==> src/rtl/fetch_unit.sv <==
// Instruction fetch and sequencing for a single-issue processor.
// Owns the PC, stalls on user input (IN opcode), and handles halt/resume.
module fetch_unit (
    input  logic        clock,
    input  logic        reset,
    input  logic [31:0] imem_data,
    input  logic        pc_selector,
    input  logic [9:0]  jump_target,
    input  logic        halt,
    input  logic        input_valid,
    input  logic        resume,
    output logic [9:0]  imem_addr,
    output logic [9:0]  pc,
    output logic [31:0] instruction,
    output logic        commit,
    output logic        input_ack,
    output logic        halted,
    output logic [15:0] retired_count
);
    localparam logic [31:0] NOP_WORD = 32'h2000_0000;
    localparam logic [4:0]  OP_IN    = 5'b01100;

    typedef enum logic [1:0] {RUN, WAIT_IN, HALTED} state_t;

    state_t     state, state_next;
    logic [9:0] pc_next;
    logic [9:0] pc_step;
    logic       armed;
    logic       consume;
    logic       is_in;
    logic       input_ready;

    assign imem_addr   = pc;
    assign halted      = (state == HALTED);
    assign instruction = halted ? NOP_WORD : imem_data;
    assign is_in       = (instruction[31:27] == OP_IN);
    assign pc_step     = pc + 10'd1;
    // A level-held input word may only be taken once; armed re-enables after it drops.
    assign input_ready = input_valid && armed;

    always_comb begin
        // NOTE: every signal driven here gets a default first, so no path can infer a latch.
        state_next = state;
        pc_next    = pc;
        commit     = 1'b0;
        consume    = 1'b0;
        case (state)
            RUN: begin
                if (halt) begin
                    state_next = HALTED;
                    commit     = 1'b1;
                end else if (is_in && !input_ready) begin
                    state_next = WAIT_IN;
                end else begin
                    commit  = 1'b1;
                    consume = is_in;
                    pc_next = pc_selector ? jump_target : pc_step;
                end
            end
            // Return to RUN with pc held; the IN itself completes on the next RUN cycle.
            WAIT_IN: begin
                if (input_ready) state_next = RUN;
            end
            HALTED: begin
                if (resume) begin
                    state_next = RUN;
                    pc_next    = pc_step;
                end
            end
            default: state_next = RUN;
        endcase
    end

    // NOTE: registers use non-blocking assignments so every update sees pre-edge values.
    always_ff @(posedge clock or posedge reset) begin
        if (reset) begin
            state         <= RUN;
            pc            <= 10'd0;
            armed         <= 1'b1;
            input_ack     <= 1'b0;
            retired_count <= 16'd0;
        end else begin
            state         <= state_next;
            pc            <= pc_next;
            input_ack     <= consume;
            retired_count <= retired_count + {15'd0, commit};
            if (!input_valid)
                armed <= 1'b1;
            else if (consume)
                armed <= 1'b0;
        end
    end
endmodule

==> config.mk <==
export PLATFORM = asap7
export DESIGN_NAME = fetch_unit
export DESIGN_NICKNAME = d
export VERILOG_FILES = /design/src/rtl/fetch_unit.sv
export SDC_FILE = /design/constraint.sdc
export NUM_CORES = 1
export LEC_CHECK = 0
export BUFFER_PORTS_ARGS = -buffer_cell BUFx2_ASAP7_75t_R
export CORE_ASPECT_RATIO = 2
export CORE_UTILIZATION = 47
export CORNER = BC
export DETAILED_ROUTE_END_ITERATION = 10
export GPL_TIMING_DRIVEN = 0
export PLACE_DENSITY = 0.82
export SETUP_SLACK_MARGIN = 20.0
export SYNTH_ARGS = -nofsm -noshare
export SYNTH_HDL_FRONTEND = slang
export SYNTH_SLANG_ARGS = --single-unit
==> constraint.sdc <==
# times in ps, capacitances in fF
create_clock -name clock -period 228 [get_ports clock]
set_clock_uncertainty 5 [all_clocks]
set_input_delay 22.8 -clock clock [delete_from_list [all_inputs] [get_ports clock]]
set_output_delay 22.8 -clock clock [all_outputs]
set_load 5 [all_outputs]
=== After elaboration in Yosys (flattened, before gate mapping) ===
Index checks and enable logic that the tools add are counted.

* Bits in registers: 30
* Output and inout bits: 71
* Logic and storage cells: 42

* $add $sub $neg: 2
* Equality and inequality tests: 9
* Muxes and demuxes: 19
* Reduce and logical (&&, ||, !) cells: 7

{| class="wikitable"
|+ Operator list
! cell !! number
|-
| 10-bit two-way mux || 4
|-
| 32-bit two-way mux || 1
|-
| 10-bit one-hot mux with 2 select lines || 1
|-
| 16-bit by 1-bit adder with 16-bit output || 1
|-
| 10-bit by 1-bit adder with 10-bit output, second input constant || 1
|-
| 1-bit two-way mux || 8
|-
| 2-bit two-way mux || 4
|-
| 2-bit != test, second input constant || 4
|-
| 2-bit one-hot mux with 3 select lines || 1
|-
| 5-bit by 4-bit == test with 1-bit output, second input constant || 1
|-
| 4-bit AND reduction || 1
|-
| 3-bit != test, second input constant || 1
|-
| 3-bit AND reduction || 1
|-
| 2-bit by 1-bit == test with 1-bit output, second input constant || 1
|-
| 2-bit == test, second input constant || 1
|-
| 1-bit logical AND || 2
|-
| 2-bit logical NOT || 1
|-
| 2-bit by 1-bit != test with 1-bit output, second input constant || 1
|-
| 2-bit nonzero test || 1
|-
| 1-bit logical NOT || 1
|}

=== Logic depth before layout (Yosys ltp) ===
Gate-level depths: netlist of the first run.

* Depth in word-level cells: 9
* Mapped depth: 7
* Mapped depth without buffers: 5

=== Worst setup path before layout of the first run ===
OpenSTA, ideal clock, no wires.

* Path type: reg-to-reg
* Start point: reg retired_count[2]
* End point: reg retired_count[10]
* Library setup time: 14.7 ps
* Data arrival time: 180.3 ps
* Setup slack: 28.1 ps
* Cell stages (with the launch flop): 6
* Clock period less this slack: 199.9 ps
* Cell sequence: DFFASRHQNx1 OR4x1 OR5x1 AO31x2 NOR2x1 XNOR2x2

* Cells in the longest elaborated chain, start to end: 1

{| class="wikitable"
|+ RTL lines
! element !! RTL line !! RTL
|-
| from (decl) || 18 || <nowiki>output logic [15:0] retired_count</nowiki>
|-
| from (signal assigned) || 86 || <nowiki>retired_count <= retired_count + {15'd0, commit};</nowiki>
|-
| 16-bit by 1-bit adder with 16-bit output || 86 ||
|}

Every way passes these cells.
A chain may end at the register's enable or synchronous reset.

=== Final worst setup path of the first run ===
* Start point: reg state[1]
* End point: reg retired_count[9]

* Cells in the longest elaborated chain, start to end: 8
* Elaborated cells on any way between the ends: 9
* Those cells by class: add/sub (1); eq/ne (2); mux (4); reduce/logical (2)

{| class="wikitable"
|+ RTL lines
! element !! RTL line !! RTL
|-
| from (decl) || 25 || <nowiki>state_t state, state_next;</nowiki>
|-
| from (signal assigned) || 83 || <nowiki>state <= state_next;</nowiki>
|-
| 2-bit == test || 34 || <nowiki>assign halted = (state == HALTED);</nowiki>
|-
| 32-bit two-way mux || 35 || <nowiki>assign instruction = halted ? NOP_WORD : imem_data;</nowiki>
|-
| 5-bit by 4-bit == test with 1-bit output || 36 || <nowiki>assign is_in = (instruction[31:27] == OP_IN);</nowiki>
|-
| 1-bit logical AND || 52 || <nowiki>end else if (is_in && !input_ready) begin</nowiki>
|-
| 1-bit two-way mux || 52 ||
|-
| 1-bit two-way mux || 49 || <nowiki>if (halt) begin</nowiki>
|-
| 1-bit two-way mux * || 47 || <nowiki>case (state)</nowiki>
|-
| 16-bit by 1-bit adder with 16-bit output * || 86 ||
|}

Mark *: on every way between the ends. The rest lies on a longest branch, timed or not.

==> flow_summary.json, run 1 <==
{
  "run_status": "complete, no violations",
  "drt.antenna.violating_nets": 0,
  "die_area_um2": 98.2,
  "antenna_cells": 0,
  "cts_tree": "built",
  "regArea_um2": 11.4,
  "wl_m4_um": 80,
  "critical_path_arrival_ps": 232,
  "drc": 0,
  "yosysWarningCount": 1,
  "place_congestion": 0.514,
  "power.density_nw_per_um2": 26800,
  "cp_max_fo": 7,
  "worstReg2RegEnd": "retired_count[9]$_DFF_PP0_",
  "start_kind": "flop",
  "first_iter_violations": 87,
  "wl_per_cell_um": 1.58,
  "drt-m2-wl_um": 234,
  "rows": 40,
  "p_sw_mw": 0.534,
  "grt_pass1_wl_um": 1180,
  "fmax_ghz": 4.77,
  "p_sw_frac": 0.452,
  "avgViaCountPerCell": 5.69,
  "cts_root_buf": "BUFx4",
  "die-height_um": 13.1,
  "cts_max_level": 2,
  "setup_viol": 0,
  "p_total_mw": 1.18,
  "syn_inst": 220,
  "path_clk_slew_ps": 16,
  "grt_start_max_net_pins": 31,
  "finalHoldViolCount": 0,
  "rrSetupSlack_ps": 19,
  "critPathLaunch": "state[1]$_DFFE_PP0P_",
  "peakVddDrop_v": 0.0133,
  "avgSynthCellArea_um2": 0.130,
  "io-pin-count": 119,
  "wirelength_um": 751,
  "die_x_um": 7.53,
  "layout-drive-gt1-share": 0.571,
  "worst_pin_slew_ps": 188,
  "clk_latency_ps": 40,
  "gr-usage-all-layers": 0.0915,
  "holdPathStages": 3,
  "dr.pass1.iters": 3,
  "yosysSeqAreaShare": 0.396,
  "place_ws_ps": 18.6,
  "drv_cap": 0,
  "areaGrowthSynthToFinish_pct": 53.4,
  "multiInputGateArea_um2": 14.8,
  "leakagePower_nw": 23.7,
  "hold_slack_ps": 2.21,
  "yosysUniqueCellTypes": 31,
  "start_util": 0.487,
  "rsz0062_at_grt": "true",
  "min_period_ps": 209,
  "grt_pass1_vias": 2561,
  "hpwl_um": 584,
  "yosys.area.top_type": "DFFASRHQNx1",
  "slew_violations": 0,
  "timing.rr.start": "state[1]$_DFFE_PP0P_",
  "fin_crit_sh": 0.919,
  "syn_area_um2": 28.7,
  "cp_slowest_cell": "DFFASRHQNx1",
  "fillCellCount": 333,
  "p_clk_frac": 0.127,
  "route.m3.wl_um": 393,
  "port_buffers": 118,
  "cp_cell_sequence": "BUFx6f, BUFx4f, NAND2x2, OR5x1, AO31x2, OR3x1, AOI21x1",
  "via_count": 2695,
  "slew_headroom": 0.413,
  "setup_tns_ps": 0,
  "worstHoldPathType": "input port to flop",
  "reg2regPathDepth": 7,
  "p_comb_frac": 0.596,
  "clockBufferDepth": 2,
  "endpoint": "retired_count[9]$_DFF_PP0_",
  "synthTopCellsByArea": "DFFASRHQNx1 (40%), AND2x2 (9.8%), INVx1 (5.2%)",
  "overflow": 0,
  "core_um2": 58.9,
  "p_int_mw": 0.647,
  "crit_type": "flop to flop",
  "clkSinkCount": 30,
  "final_critical_path_setup_slack_ps": 18.5,
  "yosys.area.top_type_share": 0.396,
  "seqPwrFrac": 0.276,
  "fin_nets": 441,
  "slowest_delay_ps": 44,
  "numCtsBuffers": 5,
  "worstPathRequired_ps": 250,
  "synth-seq-cells": 30,
  "cp-end-kind": "flop"
}
metal layers:
| layer | part of all wire | vias up | global-route usage |
|---|---|---|---|
| M7 | 0 | - | 0 |
| M6 | 0 | 0 | 0 |
| M5 | 0.057 | 0 | 0.0395 |
| M4 | 0.11 | 52 | 0.0365 |
| M3 | 0.52 | 196 | 0.199 |
| M2 | 0.31 | 1403 | 0.171 |
| M1 | - | 1044 | - |
cell usage in the layout (no fill, tap or decap), types with 2 or more instances in the layout:
cell           n
NAND2x1        2
AOI21x1        7
OR5x1          5
NOR2x1         7
AO21x1        14
AO32x1         6
BUFx6f         6
INVx2          2
OAI21x1        5
AO31x2         2
DFFASRHQNx1   30
OA21x2         5
OR2x2          5
BUFx4f         2
AND2x2        32
BUFx2        132
OR4x1          3
AND3x1         5
TIEHIx1       30
BUFx3         13
INVx1         33
XNOR2x2        9
NAND2x2        2
BUFx4          5
INVx3          2
AO22x1         7
OA211x2        2
OR3x1         12
how the worst min path moves through the flow:
stage | start | slack (ps) | end
floorplan | input_valid | 12 | armed$_DFFE_PP1P_
global placement | input_valid | 28 | armed$_DFFE_PP1P_
detailed placement | input_valid | 29 | armed$_DFFE_PP1P_
CTS | jump_target[5] | 2 | imem_addr[5]$_DFFE_PP0P_
global route | jump_target[5] | 0.8 | imem_addr[5]$_DFFE_PP0P_
finish | jump_target[9] | 2 | imem_addr[9]$_DFFE_PP0P_
metrics by stage:
| step | instances | util | instance area [µm²] |
|---|---|---|---|
| final | 474 | 0.748 | 44.0 |
| after global routing | 474 | 0.748 | 44.0 |
| after CTS | 469 | 0.738 | 43.4 |
| after detailed placement | 447 | 0.695 | 40.9 |
| after global placement | 447 | 0.695 | 40.9 |
| after floorplan | 249 | - | 30.0 |
cells by family (layout without fill, tap and decap cells):
| family | after synthesis | in the layout | share of synthesized area |
|---|---|---|---|
| compound gates | 49 | 50 | 0.195 |
| xor+xnor | 9 | 9 | 0.0503 |
| buf+inv | 52 | 196 | 0.101 |
| flops | 30 | 30 | 0.396 |
| other cells | 1 | 30 | 0.00152 |
| simple gates | 79 | 79 | 0.256 |
final cells by class:
class,instances,area share
plain buffers,17,0.0368
clock buffers,6,0.0156
clock inverters,2,0.00331
inverters,35,0.0354
multi-input cells,138,0.335
flip-flops and latches,30,0.258
well taps,80,0.0530
tie cells,30,0.0298
repair buffers,136,0.233
synthesized netlist by cell type:
| cell type | number |
|---|---|
| INVx1 | 34 |
| AND2x2 | 32 |
| DFFASRHQNx1 | 30 |
| BUFx2 | 15 |
| AO21x1 | 14 |
| OR3x1 | 12 |
| XNOR2x2 | 9 |
| NOR2x1 | 8 |
| AO22x1 | 7 |
| AOI21x1 | 7 |
| AO32x1 | 6 |
| AND3x1 | 5 |
| OA21x2 | 5 |
| OAI21x1 | 5 |
| OR2x2 | 5 |
| OR5x1 | 5 |
| OR4x1 | 4 |
| NAND2x1 | 3 |
| OA211x2 | 2 |
| AND2x4 | 1 |
| AND4x1 | 1 |
| AND5x1 | 1 |
| AO211x2 | 1 |
| AO22x2 | 1 |
| AO31x2 | 1 |
| BUFx4f | 1 |
| BUFx6f | 1 |
| INVx2 | 1 |
| NAND2x2 | 1 |
| NOR3x1 | 1 |
| TIEHIx1 | 1 |
worst max-delay path: cells and delay by family, from the launching register on:
| kind | cells | cell delay, ps |
|---|---|---|
| buf+inv | 2 | 30 |
| simple gates | 3 | 79 |
| flops | 1 | 44 |
| compound gates | 2 | 37 |
repair_timing:
action                     in CTS  in global routing
setup buffers                   9                  5
setup endpoints to repair      36                 35
hold buffers                    3                  0
hold endpoints to repair        3                  0
pin swaps                       3                  6
gates resized for setup        13                  5
gates cloned                    2                  0
flip-flops by register name (all words and copies together), names as in the netlist:
name           cells
state              2
imem_addr         10
retired_count     16
input_ack          1
armed              1
power groups by stage:
| stage | clock, mW | sequential (mW) | combinational (mW) |
|---|---|---|---|
| final | 0.150 | 0.326 | 0.704 |
| after global routing | 0.156 | 0.331 | 0.729 |
| after CTS | 0.152 | 0.325 | 0.695 |
| after detailed placement | 0 | 0.341 | 0.653 |
| after global placement | 0 | 0.339 | 0.650 |
| after floorplan | 0 | 0.329 | 0.481 |
Note: power is estimated with default switching activity, not from simulation.
==> inputs of run 2 (changes only) <==
--- a/config.mk
+++ b/config.mk
@@ -11,6 +11,7 @@
 export CORNER = BC
 export DETAILED_ROUTE_END_ITERATION = 10
 export GPL_TIMING_DRIVEN = 0
+export MAX_ROUTING_LAYER = M5
 export PLACE_DENSITY = 0.82
 export SETUP_SLACK_MARGIN = 20.0
 export SYNTH_ARGS = -nofsm -noshare
==> flow_summary.json, run 2 (synthesis gave the netlist of run 1 again) <==
{
  "run_status": "complete, no violations",
  "die_x_um": 7.53,
  "die_area_um2": 98.2,
  "wirelength_um": 750,
  "slew_headroom": 0.417,
  "regMostFlops": "retired_count",
  "io-pin-count": 119,
  "worst_pin_slew_ps": 186,
  "setup_tns_ps": 0,
  "layout_common_cells": "BUFx2 (132), INVx1 (33), AND2x2 (32), DFFASRHQNx1 (30), TIEHIx1 (30)",
  "fin_crit_sh": 0.921,
  "min_period_ps": 210,
  "place_congestion": 0.571,
  "worstReg2RegEnd": "retired_count[9]$_DFF_PP0_",
  "drc": 0,
  "grt_pass1_wl_um": 1180,
  "leakagePower_nw": 23.7,
  "fmax_ghz": 4.76,
  "finalHoldViolCount": 0,
  "drv_cap": 0,
  "grt_start_max_net_pins": 31,
  "fin_cells": 474,
  "holdPathStages": 3,
  "worstHoldPathType": "input port to flop",
  "route.m3.wl_um": 391,
  "overflow": 0,
  "power.density_nw_per_um2": 26800,
  "peakVddDrop_v": 0.0133,
  "wl_m4_um": 73,
  "slowest_delay_ps": 44,
  "p_total_mw": 1.18,
  "largest_reg_flops": 16,
  "slew_violations": 0,
  "hold_start": "jump_target[5]",
  "cts_root_buf": "BUFx4",
  "cts_tree": "built",
  "wl_per_cell_um": 1.58,
  "rsz0062_at_grt": "true",
  "core_um2": 58.9,
  "holdPathEnd": "imem_addr[5]$_DFFE_PP0P_",
  "mostFrequentLayoutCell": "BUFx2",
  "drt.antenna.violating_nets": 0,
  "cp-end-kind": "flop",
  "rrSetupSlack_ps": 18,
  "fin_nets": 441,
  "cts_max_level": 2,
  "grt_pass1_vias": 2553,
  "first_iter_violations": 75,
  "clk_latency_ps": 40,
  "port_buffers": 118,
  "antenna_cells": 0,
  "regArea_um2": 11.4,
  "multiInputGateArea_um2": 14.8,
  "clkSinkCount": 30,
  "reg2regPathDepth": 7,
  "critical_path_arrival_ps": 232,
  "start_kind": "flop",
  "hpwl_um": 584,
  "numCtsBuffers": 5,
  "start_util": 0.487,
  "crit_type": "flop to flop",
  "fillCellCount": 333,
  "cp_slowest_cell": "DFFASRHQNx1",
  "timing.rr.start": "state[1]$_DFFE_PP0P_",
  "areaGrowthSynthToFinish_pct": 53.4,
  "cp_max_fo": 7,
  "cp_cell_sequence": "BUFx6f, BUFx4f, NAND2x2, OR5x1, AO31x2, OR3x1, AOI21x1",
  "worstPathRequired_ps": 250,
  "clockBufferDepth": 2,
  "path_clk_slew_ps": 15,
  "setup_viol": 0,
  "avgViaCountPerCell": 5.57,
  "dp_cells": 447,
  "die-height_um": 13.1,
  "layout-drive-gt1-share": 0.571,
  "gr-usage-all-layers": 0.119,
  "dr.pass1.iters": 3,
  "via_count": 2642,
  "rows": 40,
  "drt-m2-wl_um": 240
}
==> run 2: worst max-delay path: cells and delay by family (launching register included) <==
family | cells | cell delay [ps]
flops | 1 | 44
compound gates | 2 | 37
buf+inv | 2 | 30
simple gates | 3 | 79
==> run 2: report_power, final <==
part	switching (mW)	leakage, nW	internal [mW]
sequential	0.0673	3.37	0.259
clock	0.0743	0.631	0.0765
combinational	0.393	19.7	0.311
total	0.535	23.7	0.647
==> run 2: worst max-delay path by stage <==
stage | cells past startpoint | endpoint | from | slack, ps
final | 7 | retired_count[9]$_DFF_PP0_ | state[1]$_DFFE_PP0P_ | 18
after global routing | 7 | retired_count[9]$_DFF_PP0_ | state[1]$_DFFE_PP0P_ | 14
after CTS | 6 | instruction[0] | state[1]$_DFFE_PP0P_ | 20
after detailed placement | 5 | retired_count[10]$_DFF_PP0_ | retired_count[2]$_DFF_PP0_ | 19
after global placement | 5 | retired_count[10]$_DFF_PP0_ | retired_count[2]$_DFF_PP0_ | 19
after floorplan | 5 | retired_count[10]$_DFF_PP0_ | retired_count[2]$_DFF_PP0_ | 28
==> run 2: layout make-up <==
type	instances	share of cell area
timing repair buffer	136	0.233
buffer	17	0.0368
multi-input combinational	138	0.335
sequential	30	0.258
clock inverter	2	0.00331
tie	30	0.0298
tap	80	0.0530
inverter	35	0.0354
clock buffer	6	0.0156
==> run 2: routing by layer <==
layer  global-route usage  vias up  part of all wire
M6                      -        0                 0
M4                 0.0299       52             0.097
M7                      -        -                 0
M3                  0.198      192              0.52
M5                 0.0408        0             0.059
M1                      -     1044                 -
M2                  0.176     1354              0.32
==> run 2: timing repair <==
item | 4_1_cts | 5_1_grt
hold endpoints to repair | 3 | 0
gates cloned | 2 | 0
setup endpoints to repair | 36 | 35
hold buffers | 3 | 0
pin swaps | 3 | 6
setup buffers | 9 | 5
resized for setup | 13 | 5
==> run 2: stage by stage <==
step	util	instance area (µm²)	hold slack [ps]	setup WS [ps]
global route	0.748	44.0	0.799	14.5
floorplan	-	30.0	11.7	28.1
detailed placement	0.695	40.9	28.7	18.6
CTS	0.738	43.4	1.80	19.8
finish	0.748	44.0	2.31	18.1
global placement	0.695	40.9	28.4	19.4
==> inputs of run 3 (changes only) <==
==> config.mk (replaced) <==
export PLATFORM = asap7
export DESIGN_NAME = fetch_unit
export DESIGN_NICKNAME = d
export VERILOG_FILES = /design/src/rtl/fetch_unit.sv
export SDC_FILE = /design/constraint.sdc
export NUM_CORES = 1
export LEC_CHECK = 0
export ABC_AREA = 1
export BUFFER_PORTS_ARGS = -buffer_cell BUFx2_ASAP7_75t_R
export CORE_ASPECT_RATIO = 2
export CORE_UTILIZATION = 49
export CORNER = BC
export DETAILED_ROUTE_END_ITERATION = 10
export GPL_TIMING_DRIVEN = 0
export MAX_ROUTING_LAYER = M5
export PLACE_DENSITY_LB_ADDON = 0.2
export SYNTH_ARGS = -nofsm -noshare
export SYNTH_HDL_FRONTEND = slang
export SYNTH_SLANG_ARGS = --single-unit
==> flow_summary.json, run 3 <==
{
  "grt_use_m2": 0.168,
  "slew_headroom": 0.415,
  "start_util": 0.506,
  "first_iter_violations": 43,
  "clk_latency_ps": 41,
  "clockBufferDepth": 2,
  "p_clk_frac": 0.107,
  "busiest_layer": "M3",
  "die-height_um": 13.6,
  "p_total_mw": 1.76,
  "yosysWarningCount": 1,
  "leakagePower_nw": 24.1,
  "synth_xor_xnor_area_share": 0.0343,
  "syn_area_um2": 33.1,
  "fin_util": 0.725,
  "overflow": 0,
  "largest_reg_flops": 16,
  "clkSinkCount": 30,
  "cp-end-kind": "primary output",
  "areaGrowthSynthToFinish_pct": 43.4,
  "drt.antenna.violating_nets": 0,
  "syn_inst": 266,
  "cp_max_fo": 6,
  "synth-seq-cells": 30,
  "wl_per_cell_um": 1.51,
  "wirelength_um": 783,
  "grt_pass1_vias": 2844,
  "regMostFlops": "retired_count",
  "synth_fa_ha_area_frac": 0,
  "hold_slack_ps": 1.24,
  "place_area_um2": 45.4,
  "port_buffers": 118,
  "rows": 42,
  "async_flop_share": 1.00,
  "layout_common_cells": "BUFx2 (142), INVx1 (48), OA21x2 (35), DFFASRHQNx1 (30), TIEHIx1 (30)",
  "synth_top_flop_cell": "DFFASRHQNx1",
  "regArea_um2": 11.4,
  "grt_pass1_wl_um": 1260,
  "reg2regPathDepth": 8,
  "yosys.area_share.simple": 0.263,
  "die_area_um2": 106,
  "via_count": 2773,
  "setup_viol": 0,
  "holdPathStages": 4,
  "core_um2": 65.5,
  "yosysSeqAreaShare": 0.343,
  "p_sw_mw": 0.877,
  "fin_area_um2": 47.5,
  "peakVddDrop_v": 0.0222,
  "grtUsagem4": 0.0288,
  "critical_path_arrival_ps": 187,
  "slew_violations": 0,
  "antenna_cells": 0,
  "run_status": "complete, no violations",
  "p_sw_frac": 0.498,
  "crit_type": "flop to primary output",
  "place_congestion": 0.584,
  "path_clk_slew_ps": 16,
  "avgViaCountPerCell": 5.36,
  "fin_crit_sh": 0.941,
  "grt_start_max_net_pins": 31,
  "gr-usage-all-layers": 0.122,
  "fin_nets": 480,
  "setup_tns_ps": 0,
  "avgSynthCellArea_um2": 0.125,
  "synth_top_cells_by_count": "INVx1 (48), OA21x2 (35), DFFASRHQNx1 (30)",
  "finalHoldViolCount": 0,
  "power.density_nw_per_um2": 37000,
  "cts_tree": "built",
  "layout-drive-gt1-share": 0.494,
  "multiInputGateArea_um2": 17.8,
  "die_x_um": 7.81,
  "p_int_mw": 0.883,
  "mostFrequentLayoutCell": "BUFx2",
  "seqPwrFrac": 0.187,
  "cts_root_buf": "BUFx4",
  "use_m3": 0.208,
  "yosys.area.top_type": "DFFASRHQNx1",
  "rsz0062_at_grt": "false",
  "min_period_ps": 214,
  "fmax_ghz": 4.66,
  "synth_compound_area_frac": 0.240,
  "synth_comb_area_leader": "simple AND/OR/NAND/NOR gates",
  "numCtsBuffers": 5,
  "worstHoldPathType": "input port to flop",
  "hpwl_um": 657,
  "io-pin-count": 119,
  "drv_cap": 0,
  "worst_pin_slew_ps": 187,
  "p_comb_frac": 0.706,
  "cts_max_level": 2,
  "yosysMostFrequentCell": "INVx1",
  "worstPathRequired_ps": 200,
  "yosys.area.top_type_share": 0.343,
  "yosysUniqueCellTypes": 25,
  "drc": 0,
  "fillCellCount": 385,
  "start_kind": "flop",
  "synthTopCellsByArea": "DFFASRHQNx1 (34%), OA21x2 (11%), NAND3x1 (6.8%)",
  "dr.pass1.iters": 2
}
-- run 3: path summary, 6_finish.rpt --
| check | end | slack, ps | from |
|---|---|---|---|
| setup / recovery | commit | 14 | state[0]$_DFFE_PP0P_ |
| hold / removal | imem_addr[0]$_DFFE_PP0P_ | 1 | jump_target[0] |
| setup reg to reg | imem_addr[1]$_DFFE_PP0P_ | 15 | state[0]$_DFFE_PP0P_ |
| hold reg to reg | armed$_DFFE_PP1P_ | 33 | armed$_DFFE_PP1P_ |
| max in group asynchronous | armed$_DFFE_PP1P_ | 130 | reset |
| min in group asynchronous | retired_count[9]$_DFF_PP0_ | 25 | reset |
-- run 3: cells by family after synthesis --
group | Yosys count
AO/OA/AOI/OAI | 76
buffers and inverters | 72
XOR/XNOR | 7
flip-flops | 30
other | 1
AND/OR/NAND/NOR | 80
-- run 3: area by class of cell --
class,instances,area share
plain buffers,19,0.0316
clock buffers,7,0.0206
clock inverters,1,0.00153
inverters,53,0.0506
multi-input cells,163,0.375
flip-flops and latches,30,0.239
well taps,84,0.0516
tie cells,30,0.0276
repair buffers,130,0.202
-- run 3: metrics by stage --
step / cells / setup WS [ps]
6_report: 517 / 13.5
5_1_grt: 517 / 5.68
4_1_cts: 512 / 4.01
3_5_place_dp: 497 / 6.40
3_3_place_gp: 497 / 7.07
2_1_floorplan: 295 / 22.0
-- run 3: worst max-delay path, stage by stage, from the launching register on --
cell,delay [ps]
DFFASRHQNx1,48
INVx3,13
OAI21x1,17
INVx2,9
NAND2x1,11
OAI21x1,11
NAND2x1,13
BUFx2,22
-- run 3: power groups by stage --
stage / logic [mW] / clock network [mW] / registers, mW
2_1_floorplan: 0.940 / 0 / 0.329
3_3_place_gp: 1.20 / 0 / 0.334
3_5_place_dp: 1.21 / 0 / 0.335
4_1_cts: 1.21 / 0.191 / 0.331
5_1_grt: 1.29 / 0.197 / 0.334
6_report: 1.24 / 0.188 / 0.328
-- run 3: layer usage --
metal	part of all wire	wire (µm)
M2	0.32	253
M3	0.52	405
M4	0.084	66
M5	0.073	57
M6	0	0
M7	0	0
-- run 3: timing repair --
action                     CTS  global route
setup buffers                0             5
setup endpoints to repair    0             2
hold buffers                 7             0
hold endpoints to repair     5             0
gates resized for setup      0             0
